**src/rtl/program_sequencer_pkg.sv**
```systemverilog
// Purpose : shared types and helpers for the program sequencer.
// Latency : n/a (types and pure functions only).
// Backpr. : n/a.
package program_sequencer_pkg;

    // One operation is selected per cycle by the priority decoder.
    typedef enum logic [2:0] {
        PC_HOLD   = 3'd0,
        PC_RET    = 3'd1,
        PC_CALL   = 3'd2,
        PC_LOAD   = 3'd3,
        PC_OFFSET = 3'd4,
        PC_INC    = 3'd5
    } pc_op_e;

    // Sign-extends the low offset_width bits of offset to 64 bits. The caller
    // truncates the result to its counter width, which gives a modulo add.
    function automatic logic [63:0] sign_extend_offset(input logic [63:0] offset,
                                                       input int unsigned offset_width);
        logic signed [63:0] shifted;
        shifted = $signed(offset << (64 - offset_width));
        return $unsigned(shifted >>> (64 - offset_width));
    endfunction

endpackage

```
**src/rtl/program_sequencer_if.sv**
```systemverilog
// Purpose : control and status bundle between decode/branch unit and sequencer.
// Latency : n/a (wires only).
// Backpr. : none; the decode side holds the sequencer with Stall.
// Ports   : master = decode/branch side (drives controls, reads PC/stack status);
//           slave  = program_sequencer.
interface program_sequencer_if #(
    parameter int PC_WIDTH     = 16,
    parameter int OFFSET_WIDTH = 9,
    parameter int STACK_DEPTH  = 4
);
    localparam int DEPTH_WIDTH = $clog2(STACK_DEPTH + 1);

    logic                    Stall;
    logic                    ReturnEnable;
    logic                    CallEnable;
    logic                    LoadEnable;
    logic [PC_WIDTH-1:0]     LoadValue;
    logic                    OffsetEnable;
    logic [OFFSET_WIDTH-1:0] Offset;
    logic [PC_WIDTH-1:0]     CounterValue;
    logic [DEPTH_WIDTH-1:0]  StackDepth;
    logic                    StackOverflow;
    logic                    StackUnderflow;

    modport master (
        output Stall, ReturnEnable, CallEnable, LoadEnable, LoadValue,
               OffsetEnable, Offset,
        input  CounterValue, StackDepth, StackOverflow, StackUnderflow
    );

    modport slave (
        input  Stall, ReturnEnable, CallEnable, LoadEnable, LoadValue,
               OffsetEnable, Offset,
        output CounterValue, StackDepth, StackOverflow, StackUnderflow
    );

endinterface

```
**src/rtl/program_sequencer_return_stack.sv**
```systemverilog
// Purpose : LIFO of return addresses held in a register array.
// Latency : push/pop take effect at the clock edge; top is combinational.
// Backpr. : push ignored when full, pop ignored when empty (caller flags it).
// Ports   : Clock, Reset (sync, active-high), push/push_data, pop,
//           top (current top entry), depth, full, empty.
module return_stack #(
    parameter int PC_WIDTH    = 16,
    parameter int STACK_DEPTH = 4,
    localparam int DEPTH_WIDTH = $clog2(STACK_DEPTH + 1)
) (
    input  logic                   Clock,
    input  logic                   Reset,
    input  logic                   push,
    input  logic [PC_WIDTH-1:0]    push_data,
    input  logic                   pop,
    output logic [PC_WIDTH-1:0]    top,
    output logic [DEPTH_WIDTH-1:0] depth,
    output logic                   full,
    output logic                   empty
);

    logic [PC_WIDTH-1:0]    entries [STACK_DEPTH];
    logic [DEPTH_WIDTH-1:0] depth_q;

    assign full  = (depth_q == DEPTH_WIDTH'(STACK_DEPTH));
    assign empty = (depth_q == '0);
    assign depth = depth_q;

    always_ff @(posedge Clock) begin
        if (Reset) begin
            depth_q <= '0;
        end else if (push && !full) begin
            depth_q <= depth_q + DEPTH_WIDTH'(1);
        end else if (pop && !empty) begin
            depth_q <= depth_q - DEPTH_WIDTH'(1);
        end
    end

    // Contents are not reset: only entries below depth are ever read.
    // Index by comparison so the depth counter (one bit wider than an
    // entry index) never addresses past the array.
    always_ff @(posedge Clock) begin
        for (int i = 0; i < STACK_DEPTH; i++) begin
            if (push && !full && (depth_q == DEPTH_WIDTH'(i))) begin
                entries[i] <= push_data;
            end
        end
    end

    always_comb begin
        top = '0;
        for (int i = 0; i < STACK_DEPTH; i++) begin
            if (depth_q == DEPTH_WIDTH'(i + 1)) begin
                top = entries[i];
            end
        end
    end

endmodule

```
**src/rtl/program_sequencer.sv**
```systemverilog
// Purpose : program counter with return-address stack for the fetch path.
// Latency : operation sampled on edge N visible on outputs right after edge N.
// Backpr. : Stall freezes PC, stack, depth and flags; other enables ignored.
// Ports   : Clock, Reset (sync, active-high), bus (program_sequencer_if.slave):
//           Stall/ReturnEnable/CallEnable/LoadEnable/LoadValue/OffsetEnable/
//           Offset in; CounterValue/StackDepth/StackOverflow/StackUnderflow out.
module program_sequencer
    import program_sequencer_pkg::*;
#(
    parameter int                  PC_WIDTH     = 16,
    parameter int                  OFFSET_WIDTH = 9,
    parameter int                  STACK_DEPTH  = 4,
    parameter logic [PC_WIDTH-1:0] RESET_VECTOR = '0
) (
    input  logic                 Clock,
    input  logic                 Reset,
    program_sequencer_if.slave   bus
);

    localparam int DEPTH_WIDTH = $clog2(STACK_DEPTH + 1);

    pc_op_e                 op;
    logic [PC_WIDTH-1:0]    pc_q;
    logic [PC_WIDTH-1:0]    pc_next;
    logic [PC_WIDTH-1:0]    pc_plus_one;
    logic [PC_WIDTH-1:0]    offset_ext;
    logic                   overflow_q;
    logic                   underflow_q;

    logic                   stack_push;
    logic                   stack_pop;
    logic [PC_WIDTH-1:0]    stack_top;
    logic [DEPTH_WIDTH-1:0] stack_depth;
    logic                   stack_full;
    logic                   stack_empty;

    // Priority decoder: exactly one operation per cycle, so masked enables
    // cannot leak side effects (e.g. a Call under a Return neither pushes
    // nor flags).
    always_comb begin
        op = PC_INC;
        if (bus.Stall) begin
            op = PC_HOLD;
        end else if (bus.ReturnEnable) begin
            op = PC_RET;
        end else if (bus.CallEnable) begin
            op = PC_CALL;
        end else if (bus.LoadEnable) begin
            op = PC_LOAD;
        end else if (bus.OffsetEnable) begin
            op = PC_OFFSET;
        end
    end

    assign pc_plus_one = pc_q + PC_WIDTH'(1);
    assign offset_ext  = PC_WIDTH'(sign_extend_offset(64'(bus.Offset), OFFSET_WIDTH));

    // A blocked push (full) or pop (empty) leaves the stack untouched;
    // the error flags below record it instead.
    assign stack_push = (op == PC_CALL) && !stack_full;
    assign stack_pop  = (op == PC_RET)  && !stack_empty;

    return_stack #(
        .PC_WIDTH    (PC_WIDTH),
        .STACK_DEPTH (STACK_DEPTH)
    ) u_return_stack (
        .Clock     (Clock),
        .Reset     (Reset),
        .push      (stack_push),
        .push_data (pc_plus_one),
        .pop       (stack_pop),
        .top       (stack_top),
        .depth     (stack_depth),
        .full      (stack_full),
        .empty     (stack_empty)
    );

    always_comb begin
        pc_next = pc_plus_one;
        unique case (op)
            PC_HOLD:   pc_next = pc_q;
            // Underflowing return falls through to the next instruction.
            PC_RET:    pc_next = stack_empty ? pc_plus_one : stack_top;
            // Overflowing call still jumps; only the push is lost.
            PC_CALL:   pc_next = bus.LoadValue;
            PC_LOAD:   pc_next = bus.LoadValue;
            PC_OFFSET: pc_next = pc_q + offset_ext;
            PC_INC:    pc_next = pc_plus_one;
            default:   pc_next = pc_plus_one;
        endcase
    end

    always_ff @(posedge Clock) begin
        if (Reset) begin
            pc_q        <= RESET_VECTOR;
            overflow_q  <= 1'b0;
            underflow_q <= 1'b0;
        end else begin
            pc_q <= pc_next;
            if ((op == PC_CALL) && stack_full) begin
                overflow_q <= 1'b1;
            end
            if ((op == PC_RET) && stack_empty) begin
                underflow_q <= 1'b1;
            end
        end
    end

    assign bus.CounterValue   = pc_q;
    assign bus.StackDepth     = stack_depth;
    assign bus.StackOverflow  = overflow_q;
    assign bus.StackUnderflow = underflow_q;

endmodule

```
**src/flat_wrapper.sv**
```systemverilog
// flat-port wrapper written by rule: the top's interface ports become plain ports
module program_sequencer_flat import program_sequencer_pkg::*;
#(
    parameter int                  PC_WIDTH     = 16,
    parameter int                  OFFSET_WIDTH = 9,
    parameter int                  STACK_DEPTH  = 4,
    parameter logic [PC_WIDTH-1:0] RESET_VECTOR = '0
)
  (Clock, Reset, bus_Stall, bus_ReturnEnable, bus_CallEnable, bus_LoadEnable, bus_LoadValue, bus_OffsetEnable, bus_Offset, bus_CounterValue, bus_StackDepth, bus_StackOverflow, bus_StackUnderflow);
  program_sequencer_if #(.PC_WIDTH(PC_WIDTH), .OFFSET_WIDTH(OFFSET_WIDTH), .STACK_DEPTH(STACK_DEPTH)) bus_i ();
  input  logic Clock;
  input  logic Reset;
  input wire logic [$bits(bus_i.Stall)-1:0] bus_Stall;
  input wire logic [$bits(bus_i.ReturnEnable)-1:0] bus_ReturnEnable;
  input wire logic [$bits(bus_i.CallEnable)-1:0] bus_CallEnable;
  input wire logic [$bits(bus_i.LoadEnable)-1:0] bus_LoadEnable;
  input wire logic [$bits(bus_i.LoadValue)-1:0] bus_LoadValue;
  input wire logic [$bits(bus_i.OffsetEnable)-1:0] bus_OffsetEnable;
  input wire logic [$bits(bus_i.Offset)-1:0] bus_Offset;
  output wire logic [$bits(bus_i.CounterValue)-1:0] bus_CounterValue;
  output wire logic [$bits(bus_i.StackDepth)-1:0] bus_StackDepth;
  output wire logic [$bits(bus_i.StackOverflow)-1:0] bus_StackOverflow;
  output wire logic [$bits(bus_i.StackUnderflow)-1:0] bus_StackUnderflow;
  assign bus_i.Stall = bus_Stall;
  assign bus_i.ReturnEnable = bus_ReturnEnable;
  assign bus_i.CallEnable = bus_CallEnable;
  assign bus_i.LoadEnable = bus_LoadEnable;
  assign bus_i.LoadValue = bus_LoadValue;
  assign bus_i.OffsetEnable = bus_OffsetEnable;
  assign bus_i.Offset = bus_Offset;
  assign bus_CounterValue = bus_i.CounterValue;
  assign bus_StackDepth = bus_i.StackDepth;
  assign bus_StackOverflow = bus_i.StackOverflow;
  assign bus_StackUnderflow = bus_i.StackUnderflow;
  program_sequencer #(.PC_WIDTH(PC_WIDTH), .OFFSET_WIDTH(OFFSET_WIDTH), .STACK_DEPTH(STACK_DEPTH), .RESET_VECTOR(RESET_VECTOR)) u_core (.Clock(Clock), .Reset(Reset), .bus(bus_i));
endmodule
```
**config.mk**
```make
export PLATFORM = ihp-sg13g2
export DESIGN_NAME = program_sequencer_flat
export DESIGN_NICKNAME = d
export VERILOG_FILES = /design/src/rtl/program_sequencer_pkg.sv /design/src/rtl/program_sequencer_if.sv /design/src/rtl/program_sequencer_return_stack.sv /design/src/rtl/program_sequencer.sv /design/src/flat_wrapper.sv
export SDC_FILE = /design/constraint.sdc
export NUM_CORES = 1
export LEC_CHECK = 0
export BUFFER_PORTS_ARGS = -buffer_cell sg13g2_buf_1
export CAP_MARGIN = 20
export CORE_MARGIN = 20
export CORE_UTILIZATION = 53
export DETAILED_ROUTE_END_ITERATION = 7
export PLACE_DENSITY_LB_ADDON = 0.2
export SLEW_MARGIN = 20
export SYNTH_ARGS = -nofsm -noshare
export SYNTH_HDL_FRONTEND = slang
export SYNTH_HIERARCHICAL = 1
export SYNTH_SLANG_ARGS = --single-unit
```
**constraint.sdc**
```tcl
create_clock -name Clock -period 2.02 [get_ports Clock]
set_input_delay 0.101 -clock Clock [delete_from_list [all_inputs] [get_ports Clock]]
set_output_delay 0.101 -clock Clock [all_outputs]
set_load 0.05 [all_outputs]
```
==> impl_metrics.json, run 1 <==
{
  "synthTopCellsByArea": "dfrbpq_1, mux2_1, a221oi_1",
  "slew_viol_final": 0,
  "die_h_um": 173,
  "finalWirelength_mm": 18.4,
  "hp-class": "in -> reg",
  "rsz0062_at_grt": "false",
  "p_leak_nw": 439,
  "vias": 4425,
  "grt_pass1_vias": 4426,
  "maxCapViolCount": 0,
  "drv_fanout": 1,
  "vias_per_cell": 6.21,
  "cts.root.buffer_cell": "buf_4",
  "endpoint": "u_core/u_return_stack/entries[1][14]$_DFFE_PP_",
  "first_pass_iters": 4,
  "synth_area_mm2": 0.00942,
  "synthCells": 531,
  "synth_top_area_cell": "dfrbpq_1",
  "dieArea_mm2": 0.0300,
  "power.density_mw_per_mm2": 375,
  "start_util": 0.551,
  "synth_top_area_share": 0.442,
  "slowest_stage": "dfrbpq_1",
  "ir_worst_vdd_uv": 5280,
  "synth_seq_area_share": 0.442,
  "crit_path_start_kind": "register",
  "clock_path_buffers": 2,
  "slowest_delay_ns": 0.27,
  "grt_start_max_net_pins": 17,
  "port_buffers": 52,
  "worstSkewPairLatency_ns": 0.33,
  "grt.busiest_layer": "Metal2",
  "drive_above_1_share": 0.0435,
  "yosysWarnings": 5,
  "violations": "max-fanout violations",
  "setup_viol": 0,
  "ff2ff_setup_slack_ns": 0.21,
  "cts_resized": 0,
  "tritoncts": "built",
  "drt_iter0_markers": 208,
  "fin_nets": 736,
  "status": "finished with violations",
  "gp_congestion": 0.535,
  "required_ns": 2.24,
  "gr-usage-all-layers": 0.0831,
  "crit_start": "u_core/bus.CounterValue[3]$_SDFFE_PP0N_",
  "fin_skew_ns": 0.00383,
  "core-area_mm2": 0.0171,
  "clock-sinks": 85,
  "fin_ws_ns": 0.206,
  "n_antenna_cell": 0,
  "avgSynthCellArea_um2": 17.7,
  "cts_made_buffers": 17,
  "path_class": "reg -> reg",
  "ys_types": 36,
  "taps": 0,
  "tightest_slew_ns": 0.349,
  "regToRegEndpoint": "u_core/u_return_stack/entries[1][14]$_DFFE_PP_",
  "period_share": 0.898,
  "grt_pass1_wl_mm": 29.1,
  "antenna_found_initial": 0,
  "io_pins": 53,
  "hpwl_mm": 14.6,
  "dp_slack_ns": 0.162,
  "crit_path_end_kind": "register",
  "syn_to_final_growth_pct": 15.0,
  "synth-seq-cells": 85,
  "row_count": 34,
  "hold_viol_final": 0,
  "reg2reg_from": "u_core/bus.CounterValue[3]$_SDFFE_PP0N_",
  "wl_per_cell_um": 25.9,
  "path_clk_slew_ns": 0.04,
  "finalCriticalPeriod_ns": 1.81,
  "postRouteAntennaNets": 0,
  "grt-ovfl-total": 0,
  "grt_use_metal3": 0.122,
  "cts_setup_buffers": 0,
  "fin_setup_tns_ns": 0,
  "cts_max_level": 4,
  "max_freq_mhz": 551,
  "grt_use_metal2": 0.222,
  "worstPathArrival_ns": 2.03,
  "fillers": 880,
  "drc_errors": 0,
  "worstPathMaxFanout": 7,
  "die_w_um": 173,
  "r2r_cells": 8,
  "postCtsHoldBufs": 0,
  "metal4_usage": 0,
  "cp_cell_sequence": "and4_2 -> nand4_1 -> buf_1 -> nor3_1 -> and3_1 -> nand2_1 -> xnor2_1 -> mux2_1",
  "max-slew-margin-rel": 0.861
}
[worst max-delay path: cells and delay by family, from the launching register on]
| family | cells | cell delay (ns) |
|---|---|---|
| xor+xnor | 1 | 0.18 |
| buf+inv | 1 | 0.15 |
| flops | 1 | 0.27 |
| mux | 1 | 0.15 |
| simple gates | 5 | 0.94 |
[registers in the layout (all words and copies together) (netlist names)]
signal and cells:
u_core/bus.StackOverflow 1, u_core/bus.CounterValue 16, u_core/u_return_stack/depth 3, u_core/u_return_stack/entries 64, u_core/bus.StackUnderflow 1
[stage by stage]
stage | power [mW] | std cells | utilization | hold slack, ns | area [µm²]
floorplan | 2.89 | 614 | - | 0.157 | 10000
global placement | 3.00 | 681 | 0.606 | 0.283 | 10400
detailed placement | 3.01 | 681 | 0.606 | 0.280 | 10400
CTS | 4.08 | 709 | 0.632 | 0.00838 | 10800
global route | 4.20 | 713 | 0.634 | 0.0221 | 10800
finish | 4.06 | 713 | 0.634 | 0.0174 | 10800
[report_power, final]
part | total [mW] | internal [mW] | switching [mW]
sequential | 2.53 | 2.47 | 0.0642
clock | 1.07 | 0.613 | 0.452
combinational | 0.467 | 0.204 | 0.263
[cell type report]
class	instances	area, µm²	area share
multi-input combinational	389	4710	0.435
sequential	85	4160	0.384
timing repair buffer	108	793	0.0732
tie	85	617	0.0569
clock buffer	17	392	0.0362
inverter	18	98.0	0.00904
clock inverter	11	59.9	0.00553
[logic make-up after synthesis]
group                     after synthesis  synth area share
AOI/OAI and AO/OA                      99             0.121
muxes                                  81             0.156
buffers and inverters                  55            0.0564
other                                   2           0.00154
DFF                                    85             0.442
and+or+nand+nor                       181             0.180
xor gates and xnor gates               28            0.0431
[Yosys cell counts (all sizes together)]
| library cell | n |
|---|---|
| buf | 37 |
| a21o | 14 |
| dfrbpq | 85 |
| or4 | 4 |
| and2 | 4 |
| and3 | 6 |
| a21oi | 16 |
| nand2b | 8 |
| o21ai | 21 |
| or3 | 5 |
| nor3 | 12 |
| or2 | 2 |
| nand2 | 40 |
| and4 | 3 |
| a221oi | 28 |
| nand3 | 25 |
| xnor2 | 23 |
| nand4 | 7 |
| nor4 | 6 |
| a22oi | 20 |
| xor2 | 5 |
| tiehi | 2 |
| nor2 | 26 |
| nor2b | 24 |
| nand3b | 9 |
| inv | 18 |
| mux2 | 81 |
[layer usage]
metal	vias up	wire, µm
Metal2	2030	10300
Metal3	139	7460
Metal4	0	713
Metal1	2256	-
Metal5	-	0
[cell usage in the layout, fill, tap and decap left out, types with 20 or more instances in the layout]
master,synthesis,final
buf_1,22,103
dfrbpq_1,85,85
tiehi,2,85
mux2_1,81,81
nand2_1,38,38
inv_1,18,29
a221oi_1,28,28
nand3_1,25,25
nor2_1,24,24
xnor2_1,23,23
nor2b_1,22,22
o21ai_1,21,21
a22oi_1,20,20
[worst min-delay path by stage]
stage	startpoint	end	slack [ns]	cells after the start
finish	bus_CallEnable	u_core/bus.StackOverflow$_SDFFE_PP0P_	0.02	3
global route	bus_CallEnable	u_core/bus.StackOverflow$_SDFFE_PP0P_	0.02	3
CTS	bus_CallEnable	u_core/bus.StackOverflow$_SDFFE_PP0P_	0.008	3
detailed placement	u_core/bus.StackUnderflow$_SDFFE_PP0P_	u_core/bus.StackUnderflow$_SDFFE_PP0P_	0.28	2
global placement	u_core/bus.StackOverflow$_SDFFE_PP0P_	u_core/bus.StackOverflow$_SDFFE_PP0P_	0.28	2
floorplan	Reset	u_core/u_return_stack/depth[1]$_SDFFE_PP0P_	0.16	1
No activity file was read; power rests on OpenSTA's default activity.
==> inputs of run 2 (changes only) <==
- ABC_CLOCK_PERIOD_IN_PS: unset -> 2020
- BUFFER_PORTS_ARGS: -buffer_cell sg13g2_buf_1 -> -buffer_cell sg13g2_buf_2
==> run 2 against run 1 <==
The flow still finishes with violations (max-fanout violations). Core utilization up 0.35 points. Largest cell class unchanged. Final area is 0.55% higher. Sequential power barely moved. Highest routed layer is now Metal5.
==> impl_metrics.json, run 2 (synthesis results as in run 1) <==
{
  "cts_made_buffers": 17,
  "fin_cells": 706,
  "cp_cell_sequence": "and4_2 -> nand4_1 -> nor4_2 -> nand4_1 -> nor2_2 -> nor4_1 -> or3_1 -> a221oi_1",
  "dieArea_mm2": 0.0300,
  "required_ns": 2.22,
  "period_share": 0.926,
  "gr-usage-all-layers": 0.0833,
  "syn_to_final_growth_pct": 15.6,
  "die_w_um": 173,
  "setup_viol": 0,
  "hold_start": "bus_Stall",
  "cts_setup_buffers": 0,
  "power.density_mw_per_mm2": 374,
  "antenna_found_initial": 0,
  "drc_errors": 0,
  "worstSkewPairLatency_ns": 0.34,
  "reg2reg_from": "u_core/bus.CounterValue[2]$_SDFFE_PP0N_",
  "path_class": "reg -> reg",
  "tritoncts": "built",
  "grt_start_max_net_pins": 17,
  "grt_pass1_vias": 4419,
  "cts.root.buffer_cell": "buf_4",
  "finalCriticalPeriod_ns": 1.87,
  "holdPathEnd": "u_core/bus.StackUnderflow$_SDFFE_PP0P_",
  "grt-ovfl-total": 0,
  "max_freq_mhz": 535,
  "worstPathArrival_ns": 2.07,
  "io_pins": 53,
  "tightest_slew_ns": 0.371,
  "worstPathMaxFanout": 8,
  "utilization": 0.638,
  "slew_viol_final": 0,
  "n_antenna_cell": 0,
  "first_pass_iters": 4,
  "hold_viol_final": 0,
  "postRouteAntennaNets": 0,
  "holdPathStages": 4,
  "r2r_cells": 8,
  "maxCapViolCount": 0,
  "regToRegEndpoint": "u_core/bus.CounterValue[15]$_SDFFE_PP0N_",
  "gp_congestion": 0.533,
  "slowest_delay_ns": 0.28,
  "fin_skew_ns": 0.00495,
  "status": "finished with violations",
  "grt_pass1_wl_mm": 29.1,
  "slowest_stage": "nand4_1",
  "fin_nets": 729,
  "violations": "max-fanout violations",
  "hp-class": "in -> reg",
  "cts_max_level": 4,
  "dp.cells": 677,
  "rsz0062_at_grt": "false",
  "p_leak_nw": 442,
  "wl_per_cell_um": 25.9,
  "crit_top_cell": "nand4_1",
  "clock_path_buffers": 2,
  "core-area_mm2": 0.0171,
  "regMostFlops": "u_core/u_return_stack/entries",
  "finalWirelength_mm": 18.3,
  "hpwl_mm": 14.3,
  "ir_worst_vdd_uv": 5880,
  "die_h_um": 173,
  "port_buffers": 52,
  "drive_above_1_share": 0.112,
  "crit_path_start_kind": "register",
  "taps": 0,
  "vias": 4392,
  "largest_register_ffs": 64,
  "path_buf_inv": 0,
  "row_count": 34,
  "crit_path_end_kind": "register",
  "ff2ff_setup_slack_ns": 0.15,
  "most-common-layout-cells": "dfrbpq_1, tiehi, mux2_1",
  "max-slew-margin-rel": 0.852,
  "hold_ws_ns": 0.0204,
  "drv_fanout": 1,
  "drt_iter0_markers": 223,
  "path_clk_slew_ns": 0.04,
  "dp_slack_ns": 0.197,
  "fin_setup_tns_ns": 0,
  "clock-sinks": 85,
  "vias_per_cell": 6.22,
  "path_delay_family": "simple AND/OR/NAND/NOR gates",
  "fin_ws_ns": 0.150,
  "start_util": 0.551
}
## run 2: power by group
group | switching (mW) | internal (mW)
sequential | 0.0636 | 2.47
clock | 0.457 | 0.614
combinational | 0.259 | 0.214
## run 2: per-layer routing
layer | global-route usage | wire, µm | vias to the layer above
Metal5 | 0 | 8 | -
Metal4 | 0.00165 | 810 | 2
Metal3 | 0.121 | 7770 | 139
Metal2 | 0.223 | 9720 | 2001
Metal1 | - | - | 2250
## run 2: repair_timing
item                                   CTS  global route
endpoints found under the hold margin    1             0
resized for setup                        0             0
hold buffers                             1             0
## run 2: metrics by stage
stage          cell area, µm²  power (mW)
2_1_floorplan           10000        2.89
3_3_place_gp            10400        3.01
3_5_place_dp            10400        3.02
4_1_cts                 10900        4.08
5_1_grt                 10900        4.22
6_report                10900        4.07
## run 2: how the worst max path moves through the flow
stage	from	slack, ns	cells after the start	endpoint
finish	u_core/bus.CounterValue[2]$_SDFFE_PP0N_	0.15	8	u_core/bus.CounterValue[15]$_SDFFE_PP0N_
global route	u_core/bus.CounterValue[2]$_SDFFE_PP0N_	0.04	8	u_core/bus.CounterValue[15]$_SDFFE_PP0N_
CTS	u_core/bus.CounterValue[3]$_SDFFE_PP0N_	0.17	8	u_core/bus.CounterValue[15]$_SDFFE_PP0N_
detailed placement	u_core/bus.CounterValue[3]$_SDFFE_PP0N_	0.20	8	u_core/bus.CounterValue[15]$_SDFFE_PP0N_
global placement	u_core/bus.CounterValue[3]$_SDFFE_PP0N_	0.25	8	u_core/bus.CounterValue[15]$_SDFFE_PP0N_
floorplan	u_core/bus.CounterValue[1]$_SDFFE_PP0N_	0.17	9	u_core/bus.CounterValue[15]$_SDFFE_PP0N_
## run 2: worst reg2reg max path: stages (launching register included)
cell      delay [ns]
dfrbpq_1        0.27
and4_2          0.26
nand4_1         0.24
nor4_2          0.25
nand4_1         0.28
nor2_2          0.11
nor4_1          0.06
or3_1           0.14
a221oi_1        0.13
## run 2: area by class of cell
class | count | area (µm²)
repair buffers | 101 | 853
inverters | 18 | 98.0
fillers | 867 | 6190
clock inverters | 11 | 59.9
flip-flops and latches | 85 | 4160
multi-input cells | 389 | 4710
tie cells | 85 | 617
clock buffers | 17 | 392
==> inputs of run 3 (changes only) <==
- ABC_CLOCK_PERIOD_IN_PS: 2020 -> 1800
- SYNTH_HIERARCHICAL: 1 -> unset
- clock period: 2.02 -> 1.8 ns (I/O delays scaled with it)
==> run 3 against run 2 <==
The flow still finishes with violations (max-fanout violations). Synthesized area is 3.9% higher. Sequential share of layout area fell by 1.2 points. Maximum frequency increased by 9.4%. Critical path type unchanged. Critical endpoint is now u_core.bus.CounterValue[9]$_SDFFE_PP0N_.
==> impl_metrics.json, run 3 <==
{
  "status": "finished with violations",
  "violations": "max-fanout violations",
  "gr-usage-all-layers": 0.0907,
  "max_freq_mhz": 585,
  "fin_setup_tns_ns": 0,
  "fin_area_mm2": 0.0112,
  "synthCells": 646,
  "vias_per_cell": 6.29,
  "finalWirelength_mm": 20.8,
  "tritoncts": "built",
  "synth-seq-cells": 85,
  "slowest_stage": "a221oi_1",
  "period_share": 0.950,
  "yosysWarnings": 1,
  "avgSynthCellArea_um2": 15.1,
  "path_clk_slew_ns": 0.04,
  "cts_resized": 0,
  "drt_iter0_markers": 327,
  "worstSkewPairLatency_ns": 0.34,
  "holdPathEnd": "u_core.bus.CounterValue[0]$_SDFFE_PP0N_",
  "synth_top_area_share": 0.426,
  "synth_common_cells": "o21ai_1, dfrbpq_1, nand2_1",
  "gp_congestion": 0.496,
  "antenna_found_initial": 0,
  "setup_viol": 0,
  "regMostFlops": "u_core.u_return_stack.entries",
  "rsz0062_at_grt": "false",
  "taps": 0,
  "port_buffers": 52,
  "path_class": "reg -> reg",
  "reg2reg_from": "u_core.bus.CounterValue[2]$_SDFFE_PP0N_",
  "row_count": 35,
  "die_w_um": 176,
  "grt_pass1_wl_mm": 32.6,
  "fin_skew_ns": 0.00341,
  "ff2ff_setup_slack_ns": 0.09,
  "crit_path_end_kind": "register",
  "ir_worst_vdd_uv": 7040,
  "clock-sinks": 85,
  "r2r_cells": 8,
  "grt-ovfl-total": 0,
  "crit_top_cell": "a221oi_1",
  "postRouteAntennaNets": 0,
  "holdPathStages": 3,
  "maxCapViolCount": 0,
  "crit_path_start_kind": "register",
  "power.density_mw_per_mm2": 406,
  "grt_pass1_vias": 5103,
  "fin_nets": 856,
  "drv_fanout": 1,
  "io_pins": 53,
  "ys_types": 37,
  "synth_top_area_cell": "dfrbpq_1",
  "wl_per_cell_um": 25.0,
  "tightest_slew_ns": 0.355,
  "hp-class": "in -> reg",
  "slowest_delay_ns": 0.34,
  "utilization": 0.628,
  "first_pass_iters": 4,
  "vias": 5243,
  "total_power_mw": 4.56,
  "max-slew-margin-rel": 0.858,
  "die_h_um": 176,
  "cts_max_level": 4,
  "core-area_mm2": 0.0179,
  "finalCriticalPeriod_ns": 1.71,
  "synth_seq_area_share": 0.426,
  "required_ns": 1.99,
  "n_antenna_cell": 0,
  "slew_viol_final": 0,
  "drc_errors": 0,
  "syn_to_final_growth_pct": 14.9,
  "p_leak_nw": 467,
  "regToRegEndpoint": "u_core.bus.CounterValue[9]$_SDFFE_PP0N_",
  "cp_cell_sequence": "inv_1 -> a21o_1 -> or2_1 -> a221oi_1 -> buf_1 -> nor2_1 -> or4_1 -> a221oi_1",
  "synth.most_common_cell": "o21ai_1",
  "fillers": 955,
  "most-common-layout-cells": "o21ai_1, dfrbpq_1, tiehi",
  "drive_above_1_share": 0.0996,
  "cts.root.buffer_cell": "buf_4",
  "grt_start_max_net_pins": 17,
  "largest_register_ffs": 64,
  "ys.flop_type": "dfrbpq_1",
  "start_util": 0.546,
  "hold_start": "bus_LoadValue[0]",
  "hpwl_mm": 16.4,
  "synthTopCellsByArea": "dfrbpq_1, o21ai_1, nand2_1",
  "dieArea_mm2": 0.0309,
  "synth_area_mm2": 0.00979,
  "cts_made_buffers": 17,
  "final_common_cell": "o21ai_1",
  "worstPathArrival_ns": 1.90,
  "hold_viol_final": 0,
  "clock_path_buffers": 2,
  "worstPathMaxFanout": 6,
  "placed_area_mm2": 0.0108
}
==> run 3: final cells by class <==
cell class	count	area, µm²	area share
multi-input combinational	486	4850	0.431
sequential	85	4160	0.370
timing repair buffer	130	1060	0.0939
tie	85	617	0.0549
clock buffer	17	392	0.0349
inverter	19	103	0.00920
clock inverter	11	59.9	0.00533
==> run 3: worst max-delay path by stage <==
stage	startpoint	end	slack, ns	cells past startpoint
2_1_floorplan	u_core.bus.CounterValue[8]$_SDFFE_PP0N_	u_core.bus.CounterValue[13]$_SDFFE_PP0N_	0.14	9
4_1_cts	u_core.bus.CounterValue[2]$_SDFFE_PP0N_	u_core.bus.CounterValue[8]$_SDFFE_PP0N_	0.14	8
3_5_place_dp	u_core.bus.CounterValue[0]$_SDFFE_PP0N_	u_core.bus.CounterValue[8]$_SDFFE_PP0N_	0.14	8
3_3_place_gp	u_core.bus.CounterValue[2]$_SDFFE_PP0N_	u_core.bus.CounterValue[8]$_SDFFE_PP0N_	0.22	8
5_1_grt	u_core.bus.CounterValue[2]$_SDFFE_PP0N_	u_core.bus.CounterValue[9]$_SDFFE_PP0N_	0.003	8
6_report	u_core.bus.CounterValue[2]$_SDFFE_PP0N_	u_core.bus.CounterValue[9]$_SDFFE_PP0N_	0.09	8
==> run 3: report_power, final <==
part	switching, mW	internal [mW]
Combinational	0.353	0.199
Sequential	0.0618	2.74
Clock	0.516	0.689
Total	0.931	3.63
==> run 3: critical path, delay by kind of cell (launching register included) <==
family	cells	cell delay (ns)
AOI/OAI and AO/OA	3	0.63
buffers and inverters	2	0.29
DFF	1	0.25
and+or+nand+nor	3	0.40
==> run 3: per-layer routing <==
| layer | routed length (µm) | GRT usage | vias up |
|---|---|---|---|
| Metal5 | 0 | 0 | - |
| Metal4 | 1150 | 0.00337 | 0 |
| Metal3 | 8870 | 0.137 | 207 |
| Metal2 | 10800 | 0.234 | 2403 |
| Metal1 | - | - | 2633 |
==> run 3: cells by family (layout without fill, tap and decap cells) <==
logic type / after synthesis / count (layout) / synth area share
AOI/OAI and AO/OA: 197 / 197 / 0.207
and+or+nand+nor: 246 / 246 / 0.219
DFF: 85 / 85 / 0.426
buffers and inverters: 74 / 177 / 0.0783
muxes: 15 / 15 / 0.0278
xor gates and xnor gates: 28 / 28 / 0.0415
other: 1 / 85 / 0.000742
==> run 3: stage by stage <==
step	setup slack, ns	instances	hold slack [ns]
2_1_floorplan	0.136	730	0.262
3_3_place_gp	0.220	802	0.270
3_5_place_dp	0.144	802	0.271
4_1_cts	0.141	831	0.0319
5_1_grt	0.00321	833	0.0636
6_report	0.0902	833	0.0494
==> run 3: timing repair <==
item | CTS | global route
endpoints found under the setup margin | 0 | 1
hold buffers | 1 | 0
endpoints found under the hold margin | 1 | 0
setup buffers | 0 | 2
